## config.mk

```make
export PLATFORM = ihp-sg13g2
export DESIGN_NAME = training_sequencer
export DESIGN_NICKNAME = d
export VERILOG_FILES = /design/src/rtl/training_sequencer.sv
export SDC_FILE = /design/constraint.sdc
export NUM_CORES = 1
export LEC_CHECK = 0
export ABC_CLOCK_PERIOD_IN_PS = 1200
export BUFFER_PORTS_ARGS = -buffer_cell sg13g2_buf_4
export CAP_MARGIN = 15
export CORE_ASPECT_RATIO = 0.9
export CORE_MARGIN = 22
export CORE_UTILIZATION = 30
export CTS_CLUSTER_DIAMETER = 150
export CTS_CLUSTER_SIZE = 8
export DETAILED_ROUTE_END_ITERATION = 8
export HOLD_SLACK_MARGIN = 0.12
export PLACE_DENSITY = 0.66
export SLEW_MARGIN = 25
export SYNTH_ARGS = -nofsm -noshare
export SYNTH_HDL_FRONTEND = slang
export SYNTH_SLANG_ARGS = --single-unit
```

## constraint.sdc

```tcl
create_clock -name clk -period 1.2 [get_ports clk]
set_clock_uncertainty 0.2 [all_clocks]
set_input_delay 0.12 -clock clk [delete_from_list [all_inputs] [get_ports clk]]
set_output_delay 0.12 -clock clk [all_outputs]
set_load 0.01 [all_outputs]
```

## src/rtl/training_sequencer.sv

```systemverilog
// training_sequencer: replays a gate truth table to the perceptron core each epoch, then feeds it debounced switches.
// Optional feature: define EARLY_STOP_EN to leave training at the first zero-error epoch.
package FixedPoint;
  typedef logic signed [15:0] sfp;
  localparam sfp ONE = 16'sh0100;
endpackage

module training_sequencer #(
  parameter int unsigned INPUT_UNITS     = 2,
  parameter int unsigned MAX_EPOCHS      = 10,
  parameter int unsigned DEBOUNCE_CYCLES = 16,
  parameter int unsigned GATE_FUNC       = 0
) (
  input  logic                   clk,
  input  logic                   rst,
  input  logic [INPUT_UNITS-1:0] sw_in,
  output FixedPoint::sfp         values [INPUT_UNITS],
  output FixedPoint::sfp         expected,
  output logic                   training,
  output logic                   sample_valid,
  input  logic                   sample_ready,
  input  FixedPoint::sfp         prediction,
  output logic                   converged,
  output logic [7:0]             epoch_count,
  output logic                   led
);
  import FixedPoint::*;

  localparam int unsigned IW = INPUT_UNITS;
  localparam int unsigned CW = $clog2(DEBOUNCE_CYCLES);

  typedef enum logic [1:0] {RST_WAIT, TRAIN, INFER} state_t;

  state_t          state;
  logic [IW-1:0]   idx, nxt;
  logic            epoch_err;
  logic            accept, pred_pos, err, epoch_bad, last_epoch, finish;

  logic [IW-1:0]   sync1, sync2, db;
  logic [CW-1:0]   cnt [INPUT_UNITS];

  function automatic logic label(input logic [IW-1:0] i);
    case (GATE_FUNC)
      0:       return &i;
      1:       return |i;
      2:       return ~&i;
      default: return ~|i;
    endcase
  endfunction

  function automatic sfp level(input logic b);
    return b ? ONE : sfp'(0);
  endfunction

  // A change is accepted only after DEBOUNCE_CYCLES consecutive differing samples.
  always_ff @(posedge clk) begin
    if (rst) begin
      sync1 <= '0;
      sync2 <= '0;
      db    <= '0;
      for (int unsigned k = 0; k < INPUT_UNITS; k++) cnt[k] <= '0;
    end else begin
      sync1 <= sw_in;
      sync2 <= sync1;
      for (int unsigned k = 0; k < INPUT_UNITS; k++) begin
        if (sync2[k] == db[k]) begin
          cnt[k] <= '0;
        end else if (cnt[k] == CW'(DEBOUNCE_CYCLES - 1)) begin
          db[k]  <= sync2[k];
          cnt[k] <= '0;
        end else begin
          cnt[k] <= cnt[k] + CW'(1);
        end
      end
    end
  end

  always_comb begin
    accept     = sample_valid && sample_ready;
    pred_pos   = prediction > sfp'(0);
    err        = pred_pos ^ (expected == ONE);
    epoch_bad  = epoch_err | err;
    last_epoch = ({1'b0, epoch_count} + 9'd1) == 9'(MAX_EPOCHS);
    nxt        = idx + IW'(1);
`ifdef EARLY_STOP_EN
    finish     = !epoch_bad || last_epoch;
`else
    finish     = last_epoch;
`endif
  end

  always_ff @(posedge clk) begin
    if (rst) begin
      state        <= RST_WAIT;
      idx          <= '0;
      epoch_err    <= 1'b0;
      training     <= 1'b1;
      sample_valid <= 1'b0;
      converged    <= 1'b0;
      epoch_count  <= '0;
      led          <= 1'b0;
      expected     <= '0;
      for (int unsigned k = 0; k < INPUT_UNITS; k++) values[k] <= '0;
    end else begin
      case (state)
        RST_WAIT: begin
          state        <= TRAIN;
          sample_valid <= 1'b1;
          idx          <= '0;
          expected     <= level(label('0));
          for (int unsigned k = 0; k < INPUT_UNITS; k++) values[k] <= '0;
        end
        TRAIN: begin
          if (accept) begin
            epoch_err <= epoch_bad;
            if (idx != '1) begin
              idx      <= nxt;
              expected <= level(label(nxt));
              for (int unsigned k = 0; k < INPUT_UNITS; k++) values[k] <= level(nxt[k]);
            end else begin
              if (epoch_count != 8'hFF) epoch_count <= epoch_count + 8'd1;
              if (!epoch_bad) converged <= 1'b1;
              if (finish) begin
                state    <= INFER;
                training <= 1'b0;
                expected <= '0;
                for (int unsigned k = 0; k < INPUT_UNITS; k++) values[k] <= level(db[k]);
              end else begin
                idx       <= '0;
                epoch_err <= 1'b0;
                expected  <= level(label('0));
                for (int unsigned k = 0; k < INPUT_UNITS; k++) values[k] <= '0;
              end
            end
          end
        end
        INFER: begin
          expected <= '0;
          for (int unsigned k = 0; k < INPUT_UNITS; k++) values[k] <= level(db[k]);
          if (accept) led <= pred_pos;
        end
        default: state <= RST_WAIT;
      endcase
    end
  end
endmodule

```

Yosys cells after proc, flatten, opt, wreduce, memory -nomap -nowiden
Memory sizes are Yosys's and may differ from the RTL's.
Index checks and enable logic that the tools add are counted.
- flip-flop bits (word level): 71
- bits in writable memories: 8
- input port bits: 21
- output and inout bits: 60
- logic and storage cells: 119
- memories: 1
- add/subtract/negate cells: 5
- $lt $le $gt $ge: 1
- equal/unequal tests: 14
- multiplexer cells: 52
- bitwise operators: 13
- reductions and logical operators: 18
- memory list (name ; words ; width ; read ports ; clocked after Yosys merged registers in ; wr ports ; line ; RTL):
    cnt ; 2 ; 4 ; 2 ; 0 ; 2 ; 40 ; logic [CW-1:0] cnt [INPUT_UNITS];
- operators by type and width (kind ; number):
    32-bit one-hot mux with 3 select lines ; 1
    9-bit two-way mux ; 6
    25-bit two-way mux ; 2
    32-bit two-way mux ; 1
    16-bit one-hot mux with 2 select lines ; 1
    1-bit two-way mux ; 26
    4-bit two-way mux ; 6
    16-bit by 10-bit equality test with 1-bit output (second input constant) ; 1
    16-bit by 1-bit > comparator with 1-bit output (second input constant) ; 1
    16-bit two-way mux ; 1
    4-bit AND reduction ; 4
    2-bit AND reduction ; 7
    2-bit two-way mux ; 6
    8-bit by 1-bit adder with 9-bit output (second input constant) ; 1
    9-bit by 4-bit equality test with 1-bit output (second input constant) ; 1
    4-bit by 1-bit adder with 4-bit output (second input constant) ; 2
    8-bit by 1-bit adder with 8-bit output (second input constant) ; 1
    4-bit equality test (second input constant) ; 2
    2-bit inequality test (second input constant) ; 4
    8-bit inequality test (second input constant) ; 1
    1-bit bitwise OR ; 7
    2-bit one-hot mux with 3 select lines ; 1
    1-bit inverter ; 5
    2-bit one-hot mux with 2 select lines ; 1
    12 further kinds ; 14

Longest topological paths before layout
Gate-level depths: netlist of the first run.
An unclocked memory read counts as a cell.
- word-level depth: 8
- mapped depth: 6

Least setup slack after synthesis of the first run
No wires, ideal clock.
- kind: register to register
- start: reg epoch_count[6]
- end: reg values[24] (netlist bit)
- arrival: 0.936 ns
- data required time: 0.870 ns
- setup slack: -0.066 ns
- cell stages (with the launch flop): 6
- path buffers: 0
- cell sequence: dfrbpq_1 or2_1 nor4_2 and4_1 a221oi_1 nor3_1
- word-level cells in the longest chain between the ends: 6
- RTL lines (what ; line ; RTL):
    from (decl) ; 24 ; output logic [7:0] epoch_count,
    from (signal assigned) ; 121 ; if (epoch_count != 8'hFF) epoch_count <= epoch_count + 8'd1;
    8-bit by 1-bit adder with 9-bit output ; 83 ; last_epoch = ({1'b0, epoch_count} + 9'd1) == 9'(MAX_EPOCHS);
    9-bit by 4-bit equality test with 1-bit output ; 83 ;
    25-bit two-way mux ; 123 ; if (finish) begin
    25-bit two-way mux ; 116 ; if (idx != '1) begin
    32-bit two-way mux ; 114 ; if (accept) begin
    32-bit one-hot mux with 3 select lines ; 105 ; case (state)
    to (decl) ; 17 ; output FixedPoint::sfp values [INPUT_UNITS],
No other way between the ends. The select of a mux whose other input is x is not followed.
A chain may end at the register's enable or synchronous reset.

Final worst setup path of the first run
- start: reg epoch_count[5]
- end: reg values[24] (netlist bit)
The elaborated chain is that of the path after synthesis.

==> metrics.md, run 1 <==
| Metric | Value |
|---|---|
| Synth Register Bits | 34 |
| Critical path arrival | 1.14 ns |
| Core footprint | 0.01094 mm2 |
| Die area | 0.02247 mm2 |
| Routed via count | 1535 |
| Largest net degree at the start of global routing | 9 |
| Layout area overhead | 40.53% |
| Share of the synthesized area in the top cell type | 0.4954 |
| I/O Pins | 81 |
| Leak pwr | 406.0 nW |
| FMAX | 806.9 MHz |
| P per Cell Area | 484.2 mW/mm2 |
| Root buffer cell | buf_4 |
| Synthesized area per cell | 15.35 um2 |
| Fin crit share | 1.033 |
| Die Y | 144.4 um |
| WL/cell | 21.12 um |
| Slew Limit Fails | 0 |
| Sum Neg Setup Slack | -0.1630 ns |
| Biggest area consumer among synthesized cells | dfrbpq_1 |
| Slew HR | 0.9195 |
| 1st-iter DRT viols | 43 |
| Reg power frac | 0.677 |
| Nets@finish | 358 |
| CP Data Required Time | 1.10 ns |
| Worst-Skew Late Latency | 0.23 ns |
| Post-Syn Area | 0.003362 mm2 |
| Synthesized instance count | 219 |
| Total CTS buffers | 9 |
| Top cells by area, synth | dfrbpq_1 (50%), buf_1 (11%), nor2_1 (4.3%) |
| TAP cells | 0 |
| DR vias/cell | 4.488 |
| Final wirelength | 7.224 mm |
| Startpoint Class | register |
| Number of antenna violations at the first check in global routing | 0 |
| Final setup vio count | 9 |
| First-pass GRT wire length | 11.06 mm |
| Failing checks | negative setup slack |
| Combinational share of power | 0.069 |
| Non-filler cells, final | 342 |
| Placer Congestion | 0.5105 |
| Hold path depth | 4 |
| Die width | 155.6 um |
| # port buffers | 35 |
| Worst-path clk slew | 0.04 ns |
| HP Class | input pin to register |
| Main flop type after synthesis | dfrbpq_1 |
| ANT cells | 0 |
| Clock power frac | 0.254 |
| CTS tree | built |
| Total grt overflow | 0 |
| Row Count | 26 |
| Max-Cap Viols | 0 |
| Final WS setup | -0.03933 ns |
| Pint | 1.912 mW |
| Drt first pass iters | 4 |
| Crit path kind | register to register |
| Final worst hold slack | 0.07461 ns |
| Status | complete, but fails checks |
| Final Hold Violating Endpoints | 0 |
| Initial Utilization | 0.3072 |
| CTS Sinks | 34 |
| RSZ-0062 raised after global routing | true |
| Max H-tree Level | 3 |
| CP max FO | 5 |
| Measured slew at the worst slew-check pin | 0.2018 ns |
| Post-synthesis cell type count | 31 |
| Switching Power | 375.4 uW |
| Layout cell share with drive strength beyond 1 | 0.1871 |
| Vias in the first global route | 1680 |
| Clk buf depth | 2 |
| CP Capture Type | register |
| Ys Warns | 1 |
| Hold_buf cts | 12 |
| Peak supply drop | 0.005731 V |
| Max-fanout violation count | 0 |
| Antenna violation net count after detailed routing | 0 |
| Sw frac | 0.1641 |
| DP Cell Count | 311 |
| DP Wirelength | 5.819 mm |
| Fill count | 700 |
| Reg2Reg Depth | 5 |
| Overall routing resource usage | 0.04548 |
| DR DRC count | 0 |
| Commonest non-fill, non-tap cells in the layout | tielo (45), buf_4 (45), tiehi (34), buf_1 (29), dfrbpq_1 (26) |
| Post-route minimum period | 1.239 ns |
| Seq/Total Area, Yosys | 0.4954 |
## final cells by class
type | count | area, um2 | area share
Multi-Input combinational cell | 122 | 1283 | 0.2715
Sequential cell | 34 | 1680 | 0.3556
Inverter | 11 | 59.88 | 0.01267
Clock inverter | 6 | 32.66 | 0.006912
Clock buffer | 10 | 137.9 | 0.02919
Tie cell | 79 | 573.4 | 0.1214
Timing Repair Buffer | 80 | 958.0 | 0.2028
## state kept, by name, summed over array words and instances (netlist names)
name          cells
state             2
sync1             2
epoch_err         1
idx               2
epoch_count       8
cnt               8
values            2
training          1
led               1
expected          1
db                2
converged         1
sample_valid      1
sync2             2
## layer usage
layer,vias up,wire [um],share of wire,GRT usage
Metal5,-,0,0,0
Metal1,873,-,-,-
Metal2,650,4356,0.60,0.1213
Metal3,12,2831,0.39,0.06664
Metal4,0,35,0.0048,0
## cell usage after synthesis, drive strengths merged (6+ instances only)
master / number
a21oi: 12
inv: 11
nor3: 8
nand2: 8
nand2b: 8
nor2: 21
xor2: 9
nand3: 6
nor4: 6
buf: 50
dfrbpq: 34
nor2b: 7
## worst paths after layout
check                                   start                       to  slack [ns]
setup / recovery  epoch_count[5]$_SDFFE_PP0P_  values[24]$_SDFFE_PP0P_       -0.04
hold / removal                   sample_ready      idx[0]$_SDFFE_PP0P_        0.07
setup reg to reg  epoch_count[5]$_SDFFE_PP0P_  values[24]$_SDFFE_PP0P_       -0.04
hold reg to reg         training$_SDFFE_PP1P_    training$_SDFFE_PP1P_        0.12
## power by group through the flow
stage	combinational (mW)	clock [mW]	sequential, mW
2_1_floorplan	0.100	0	1.57
3_3_place_gp	0.128	0	1.57
3_5_place_dp	0.129	0	1.57
4_1_cts	0.147	0.604	1.55
5_1_grt	0.176	0.647	1.55
6_report	0.157	0.581	1.55
## through the flow
step                  util  total power, mW  setup WS [ns]  cell area [um2]
floorplan                -            1.668      -0.004118             3934
finish              0.4317            2.288       -0.03933             4725
CTS                 0.4290            2.300       -0.04982             4696
global route        0.4317            2.372        -0.1262             4725
global placement    0.3926            1.695       -0.01676             4297
detailed placement  0.3926            1.696       -0.03867             4297
## worst max-delay path: stages, from the launching register on
cell and delay [ns]:
dfrbpq_1 0.21, or2_1 0.13, nor4_2 0.18, and4_1 0.22, a221oi_1 0.10, nor3_1 0.09
## logic make-up after synthesis
kind of cell,after synthesis,share of synthesized area
AOI/OAI and AO/OA,22,0.06583
xor gates and xnor gates,14,0.06044
buffers and inverters,61,0.1279
DFF,34,0.4954
muxes,3,0.01673
other,2,0.004317
and+or+nand+nor,83,0.2294
## what timing repair did
item,4_1_cts,5_1_grt
resized for setup,4,5
setup buffers,1,2
pin swaps,3,5
setup endpoints to repair,12,17
hold endpoints to repair,22,1
No activity file was read; power rests on OpenSTA's default activity.
==> run 2: changes to the inputs <==
- RECOVER_POWER: not set -> 25
- SLEW_MARGIN: 25 -> 30
==> metrics.md, run 2 (same netlist as run 1, synthesis figures left out) <==
| Metric | Value |
|---|---|
| TAP cells | 0 (unchanged) |
| # port buffers | 35 (unchanged) |
| DR vias/cell | 4.494 (was 4.488) |
| Overall power | 2.287 mW (was 2.288 mW) |
| Leak pwr | 406.7 nW (was 406.0 nW) |
| FMAX | 808.2 MHz (was 806.9 MHz) |
| I/O Pins | 81 (unchanged) |
| Critical Path, Cell by Cell | or2_1, nor4_2, and4_1, a221oi_1, nor3_1 (unchanged) |
| Slew Limit Fails | 0 (unchanged) |
| CTS Sinks | 34 (unchanged) |
| Worst-path clk slew | 0.04 ns (about the same) |
| Nets@finish | 358 (unchanged) |
| Switching Power | 375.3 uW (was 375.4 uW) |
| Critical path arrival | 1.14 ns (about the same) |
| DP Cell Count | 311 (unchanged) |
| WL/cell | 21.15 um (was 21.12 um) |
| Max-fanout violation count | 0 (unchanged) |
| DR DRC count | 0 (unchanged) |
| Reg power frac | 0.678 (was 0.677) |
| Largest net degree at the start of global routing | 9 (unchanged) |
| Post-route minimum period | 1.237 ns (was 1.239 ns) |
| Util after Layout | 0.4277 (was 0.4317) |
| Failing checks | negative setup slack (unchanged) |
| Number of antenna violations at the first check in global routing | 0 (unchanged) |
| Die width | 155.6 um (unchanged) |
| Status | complete, but fails checks (unchanged) |
| Hold path depth | 4 (unchanged) |
| Pint | 1.911 mW (was 1.912 mW) |
| Post-route cell area | 0.004681 mm2 (was 0.004725 mm2) |
| Die Y | 144.4 um (unchanged) |
| Non-filler cells, final | 342 (unchanged) |
| 1st-iter DRT viols | 49 (was 43) |
| Total CTS buffers | 9 (unchanged) |
| Hold_buf cts | 12 (unchanged) |
| Crit path kind | register to register (unchanged) |
| Layout cell share with drive strength beyond 1 | 0.1667 (was 0.1871) |
| CP Capture Type | register (unchanged) |
| CP Data Required Time | 1.10 ns (about the same) |
| Antenna violation net count after detailed routing | 0 (unchanged) |
| Worst-Skew Late Latency | 0.23 ns (about the same) |
| P per Cell Area | 488.5 mW/mm2 (was 484.2 mW/mm2) |
| Slowest-stage cell, CP | and4_1 (unchanged) |
| Max H-tree Level | 3 (unchanged) |
| Routed via count | 1537 (was 1535) |
| Clk buf depth | 2 (unchanged) |
| Final wirelength | 7.233 mm (was 7.224 mm) |
| Layout area overhead | 39.23% (was 40.53%) |
| Root buffer cell | buf_4 (unchanged) |
| Startpoint Class | register (unchanged) |
| Peak supply drop | 0.005733 V (was 0.005731 V) |
| Combinational share of power | 0.068 (was 0.069) |
| Overall routing resource usage | 0.04548 (unchanged) |
| Slew HR | 0.9173 (was 0.9195) |
| Measured slew at the worst slew-check pin | 0.2074 ns (was 0.2018 ns) |
| Max-Cap Viols | 0 (unchanged) |
| Placed cell area | 0.004297 mm2 (unchanged) |
| Final WS setup | -0.03735 ns (was -0.03933 ns) |
| First-pass GRT wire length | 11.06 mm (unchanged) |
| Die area | 0.02247 mm2 (unchanged) |
| Core footprint | 0.01094 mm2 (unchanged) |
| Sum Neg Setup Slack | -0.1587 ns (was -0.1630 ns) |
| Reg2Reg Depth | 5 (unchanged) |
| Leading cell type in the layout, fill and taps excluded | tielo |
| Fin crit share | 1.031 (was 1.033) |
| Placer Congestion | 0.5105 (unchanged) |
| Initial Utilization | 0.3072 (unchanged) |
| Final setup vio count | 9 (unchanged) |
| Final Hold Violating Endpoints | 0 (unchanged) |
| HP Class | input pin to register (unchanged) |
| CTS tree | built (unchanged) |
| Vias in the first global route | 1680 (unchanged) |
| Row Count | 26 (unchanged) |
| RSZ-0062 raised after global routing | true (unchanged) |
| Top flop regs | cnt: 8 flops, epoch_count: 8 flops (unchanged) |
| DP Wirelength | 5.819 mm (unchanged) |
| Total grt overflow | 0 (unchanged) |
| Drt first pass iters | 4 (unchanged) |
| Sw frac | 0.1641 (about the same) |
| Clock power frac | 0.254 (about the same) |
| Commonest non-fill, non-tap cells in the layout | tielo (45), buf_4 (38), buf_1 (35), tiehi (34), dfrbpq_1 (26) (was tielo (45), buf_4 (45), tiehi (34), buf_1 (29), dfrbpq_1 (26)) |
| CP max FO | 5 (unchanged) |
| Crit path largest cell delay | 0.22 ns (about the same) |
| ANT cells | 0 (unchanged) |
-- run 2: changes by cell type in the layout (fill, tap and decap cells not counted) --
| cell | previous run | this run |
|---|---|---|
| buf_1 | 29 | 35 |
| buf_4 | 45 | 38 |
| dlygate4sd2_1 | 0 | 1 |
-- run 2: cell type report --
| type | count | area [um2] |
|---|---|---|
| repair buffers | 80 | 914.5 |
| tie cells | 79 | 573.4 |
| inverters | 11 | 59.88 |
| multi-input cells | 122 | 1283 |
| flip-flops and latches | 34 | 1680 |
| fillers | 706 | 6263 |
| clock buffers | 10 | 137.9 |
| clock inverters | 6 | 32.66 |
-- run 2: metal layers --
metal | part of all wire | GRT usage | routed length, um
Metal4 | 0.0036 | 0 | 26
Metal2 | 0.60 | 0.1213 | 4370
Metal3 | 0.39 | 0.06664 | 2836
Metal5 | 0 | 0 | 0
-- run 2: through the flow --
stage / hold WS [ns] / setup WS, ns
6_report: 0.07779 / -0.03735
5_1_grt: 0.08281 / -0.1262
4_1_cts: 0.1087 / -0.04982
3_5_place_dp: 0.04886 / -0.03867
3_3_place_gp: 0.04896 / -0.01676
2_1_floorplan: 0.01013 / -0.004118
-- run 2: path summary, 6_finish.rpt --
| path | from | end | slack [ns] |
|---|---|---|---|
| min | sample_ready | idx[0]$_SDFFE_PP0P_ | 0.08 |
| max | epoch_count[5]$_SDFFE_PP0P_ | values[24]$_SDFFE_PP0P_ | -0.04 |
| min reg2reg | training$_SDFFE_PP1P_ | training$_SDFFE_PP1P_ | 0.11 |
| max reg2reg | epoch_count[5]$_SDFFE_PP0P_ | values[24]$_SDFFE_PP0P_ | -0.04 |
-- run 2: worst max-delay path, delay by kind of cell, from the launching register on --
family | cells | cell delay (ns)
flops | 1 | 0.21
simple gates | 4 | 0.61
compound gates | 1 | 0.10
-- run 2: repair_timing --
| action | CTS | global route |
|---|---|---|
| endpoints found under the setup margin | 12 | 17 |
| resized for setup | 4 | 5 |
| hold endpoints to repair | 22 | 1 |
| setup buffers | 1 | 2 |
| pin swaps | 3 | 5 |
-- run 2: power groups by stage --
stage | clock network (mW) | registers, mW | logic, mW
floorplan | 0 | 1.57 | 0.100
global placement | 0 | 1.57 | 0.128
detailed placement | 0 | 1.57 | 0.129
CTS | 0.604 | 1.55 | 0.147
global route | 0.647 | 1.55 | 0.175
finish | 0.582 | 1.55 | 0.156
==> run 3: changes to the inputs <==
- PLACE_DENSITY: 0.66 -> 0.54
==> metrics.md, run 3 (same netlist as run 1, synthesis figures left out) <==
| Metric | Value |
|---|---|
| # port buffers | 35 (unchanged) |
| DR vias/cell | 4.526 (was 4.494) |
| WL/cell | 20.68 um (was 21.15 um) |
| DR top layer | Metal4 (unchanged) |
| Routed via count | 1575 (was 1537) |
| Final WS setup | -0.04307 ns (was -0.03735 ns) |
| Peak supply drop | 0.003344 V (was 0.005733 V) |
| P per Cell Area | 477.1 mW/mm2 (was 488.5 mW/mm2) |
| CP max FO | 4 (was 5) |
| TAP cells | 0 (unchanged) |
| Non-filler cells, final | 348 (was 342) |
| Util after Layout | 0.4363 (was 0.4277) |
| Worst-Skew Late Latency | 0.22 ns (was 0.23 ns) |
| Clk buf depth | 2 (unchanged) |
| Final wirelength | 7.195 mm (was 7.233 mm) |
| First-pass GRT wire length | 10.84 mm (was 11.06 mm) |
| FMAX | 804.5 MHz (was 808.2 MHz) |
| Layout cell share with drive strength beyond 1 | 0.1897 (was 0.1667) |
| Max-Cap Viols | 0 (unchanged) |
| Total grt overflow | 0 (unchanged) |
| Critical path arrival | 1.13 ns (was 1.14 ns) |
| Max-fanout violation count | 0 (unchanged) |
| Crit path kind | input pin to register (was register to register) |
| Status | complete, but fails checks (unchanged) |
| Metal3 WL post-DR | 2.858 mm (was 2.836 mm) |
| Placer Congestion | 0.5070 (was 0.5105) |
| Commonest non-fill, non-tap cells in the layout | tielo (45), buf_4 (38), tiehi (34), buf_1 (31), dfrbpq_1 (26) (was tielo (45), buf_4 (38), buf_1 (35), tiehi (34), dfrbpq_1 (26)) |
| Slew Limit Fails | 0 (unchanged) |
| HP Class | input pin to register (unchanged) |
| Layout area overhead | 42.04% (was 39.23%) |
| Total CTS buffers | 9 (unchanged) |
| CTS tree | built (unchanged) |
| Failing checks | negative setup slack (unchanged) |
| Crit path largest cell delay | 0.39 ns (was 0.22 ns) |
| Overall power | 2.279 mW (was 2.287 mW) |
| Max H-tree Level | 3 (unchanged) |
| Top flop regs | cnt: 8 flops, epoch_count: 8 flops (unchanged) |
| Metal4 WL | 110 um (was 26 um) |
| Largest net degree at the start of global routing | 9 (unchanged) |
| CTS Sinks | 34 (unchanged) |
| Initial Utilization | 0.3072 (unchanged) |
| Final Hold Violating Endpoints | 0 (unchanged) |
| CP Capture Type | register (unchanged) |
| Leak pwr | 398.8 nW (was 406.7 nW) |
| Metal2 WL | 4.226 mm (was 4.370 mm) |
| RSZ-0062 raised after global routing | true (unchanged) |
| Die area | 0.02247 mm2 (unchanged) |
| ANT cells | 0 (unchanged) |
| DP Cell Count | 314 (was 311) |
| Worst-path clk slew | 0.04 ns (about the same) |
| Core footprint | 0.01094 mm2 (unchanged) |
| DP Wirelength | 5.759 mm (was 5.819 mm) |
| Slew HR | 0.9242 (was 0.9173) |
| Post-route minimum period | 1.243 ns (was 1.237 ns) |
| 1st-iter DRT viols | 65 (was 49) |
| Number of antenna violations at the first check in global routing | 0 (unchanged) |
| Die Y | 144.4 um (unchanged) |
| Slowest-stage cell, CP | dlygate4sd3_1 (was and4_1) |
| Row Count | 26 (unchanged) |
| Die width | 155.6 um (unchanged) |
| DR DRC count | 0 (unchanged) |
| Drt first pass iters | 4 (unchanged) |
| Overall routing resource usage | 0.04447 (was 0.04548) |
| Root buffer cell | buf_4 (unchanged) |
| I/O Pins | 81 (unchanged) |
| Final setup vio count | 8 (was 9) |
| Critical Path, Cell by Cell | buf_4, buf_1, dlygate4sd3_1, nand3_1, or2_1, o21ai_1, a221oi_1 (was or2_1, nor4_2, and4_1, a221oi_1, nor3_1) |
| Startpoint Class | input pin (was register) |
| Leading cell type in the layout, fill and taps excluded | tielo (unchanged) |
| CP Data Required Time | 1.09 ns (was 1.10 ns) |
| Vias in the first global route | 1593 (was 1680) |
| Nets@finish | 364 (was 358) |
| Fin crit share | 1.036 (was 1.031) |
| Antenna violation net count after detailed routing | 0 (unchanged) |
| Measured slew at the worst slew-check pin | 0.1902 ns (was 0.2074 ns) |
| Final worst hold slack | 0.08218 ns (was 0.07779 ns) |
[run 3: cell count changes in the layout (fill, tap and decap cells not counted), sizes merged]
cell	before	now
buf	77	79
dlygate4sd3	12	13
dlygate4sd2	1	4
[run 3: layer usage]
| layer | up-vias | track usage |
|---|---|---|
| Metal3 | 24 | 0.06805 |
| Metal1 | 889 | - |
| Metal2 | 662 | 0.1149 |
| Metal5 | - | 0 |
| Metal4 | 0 | 0 |
[run 3: final cells by class]
| type | count | area (um2) |
|---|---|---|
| multi-input cells | 122 | 1292 |
| fillers | 717 | 6169 |
| clock buffers | 10 | 137.9 |
| tie cells | 79 | 573.4 |
| clock inverters | 6 | 32.66 |
| repair buffers | 86 | 999.7 |
| inverters | 11 | 59.88 |
| flip-flops and latches | 34 | 1680 |
[run 3: power breakdown]
part / total [mW] / internal, mW / switching, mW
Clock: 0.574 / 0.299 / 0.275
Combinational: 0.156 / 0.0690 / 0.0867
Sequential: 1.55 / 1.54 / 0.00512
[run 3: final timing paths]
| kind | start | end | slack (ns) | cells after the start |
|---|---|---|---|---|
| max | sample_ready | idx[1]$_SDFFE_PP0P_ | -0.04 | 7 |
| min | sample_ready | idx[0]$_SDFFE_PP0P_ | 0.08 | 4 |
| max reg2reg | epoch_count[2]$_SDFFE_PP0P_ | values[24]$_SDFFE_PP0P_ | -0.03 | 5 |
| min reg2reg | values[8]$_SDFFE_PP0P_ | values[8]$_SDFFE_PP0P_ | 0.11 | 2 |
[run 3: repair_timing]
action,4_1_cts,5_1_grt
resized for setup,5,10
pin swaps,7,10
hold buffers,13,1
hold endpoints to repair,25,4
setup endpoints to repair,11,15
setup buffers,2,3
[run 3: through the flow]
step,cell area (um2),TNS [ns],worst slack (ns)
after CTS,4727,-0.1063,-0.02120
after floorplan,3934,-0.004118,-0.004118
final,4776,-0.1673,-0.04307
after detailed placement,4316,-0.1957,-0.05167
after global placement,4316,-0.1122,-0.04112
after global routing,4776,-1.158,-0.1085
[run 3: worst max-delay path, delay by kind of cell]
kind,cells,cell delay (ns)
and+or+nand+nor,2,0.32
buffers and inverters,3,0.52
AOI/OAI and AO/OA,2,0.17
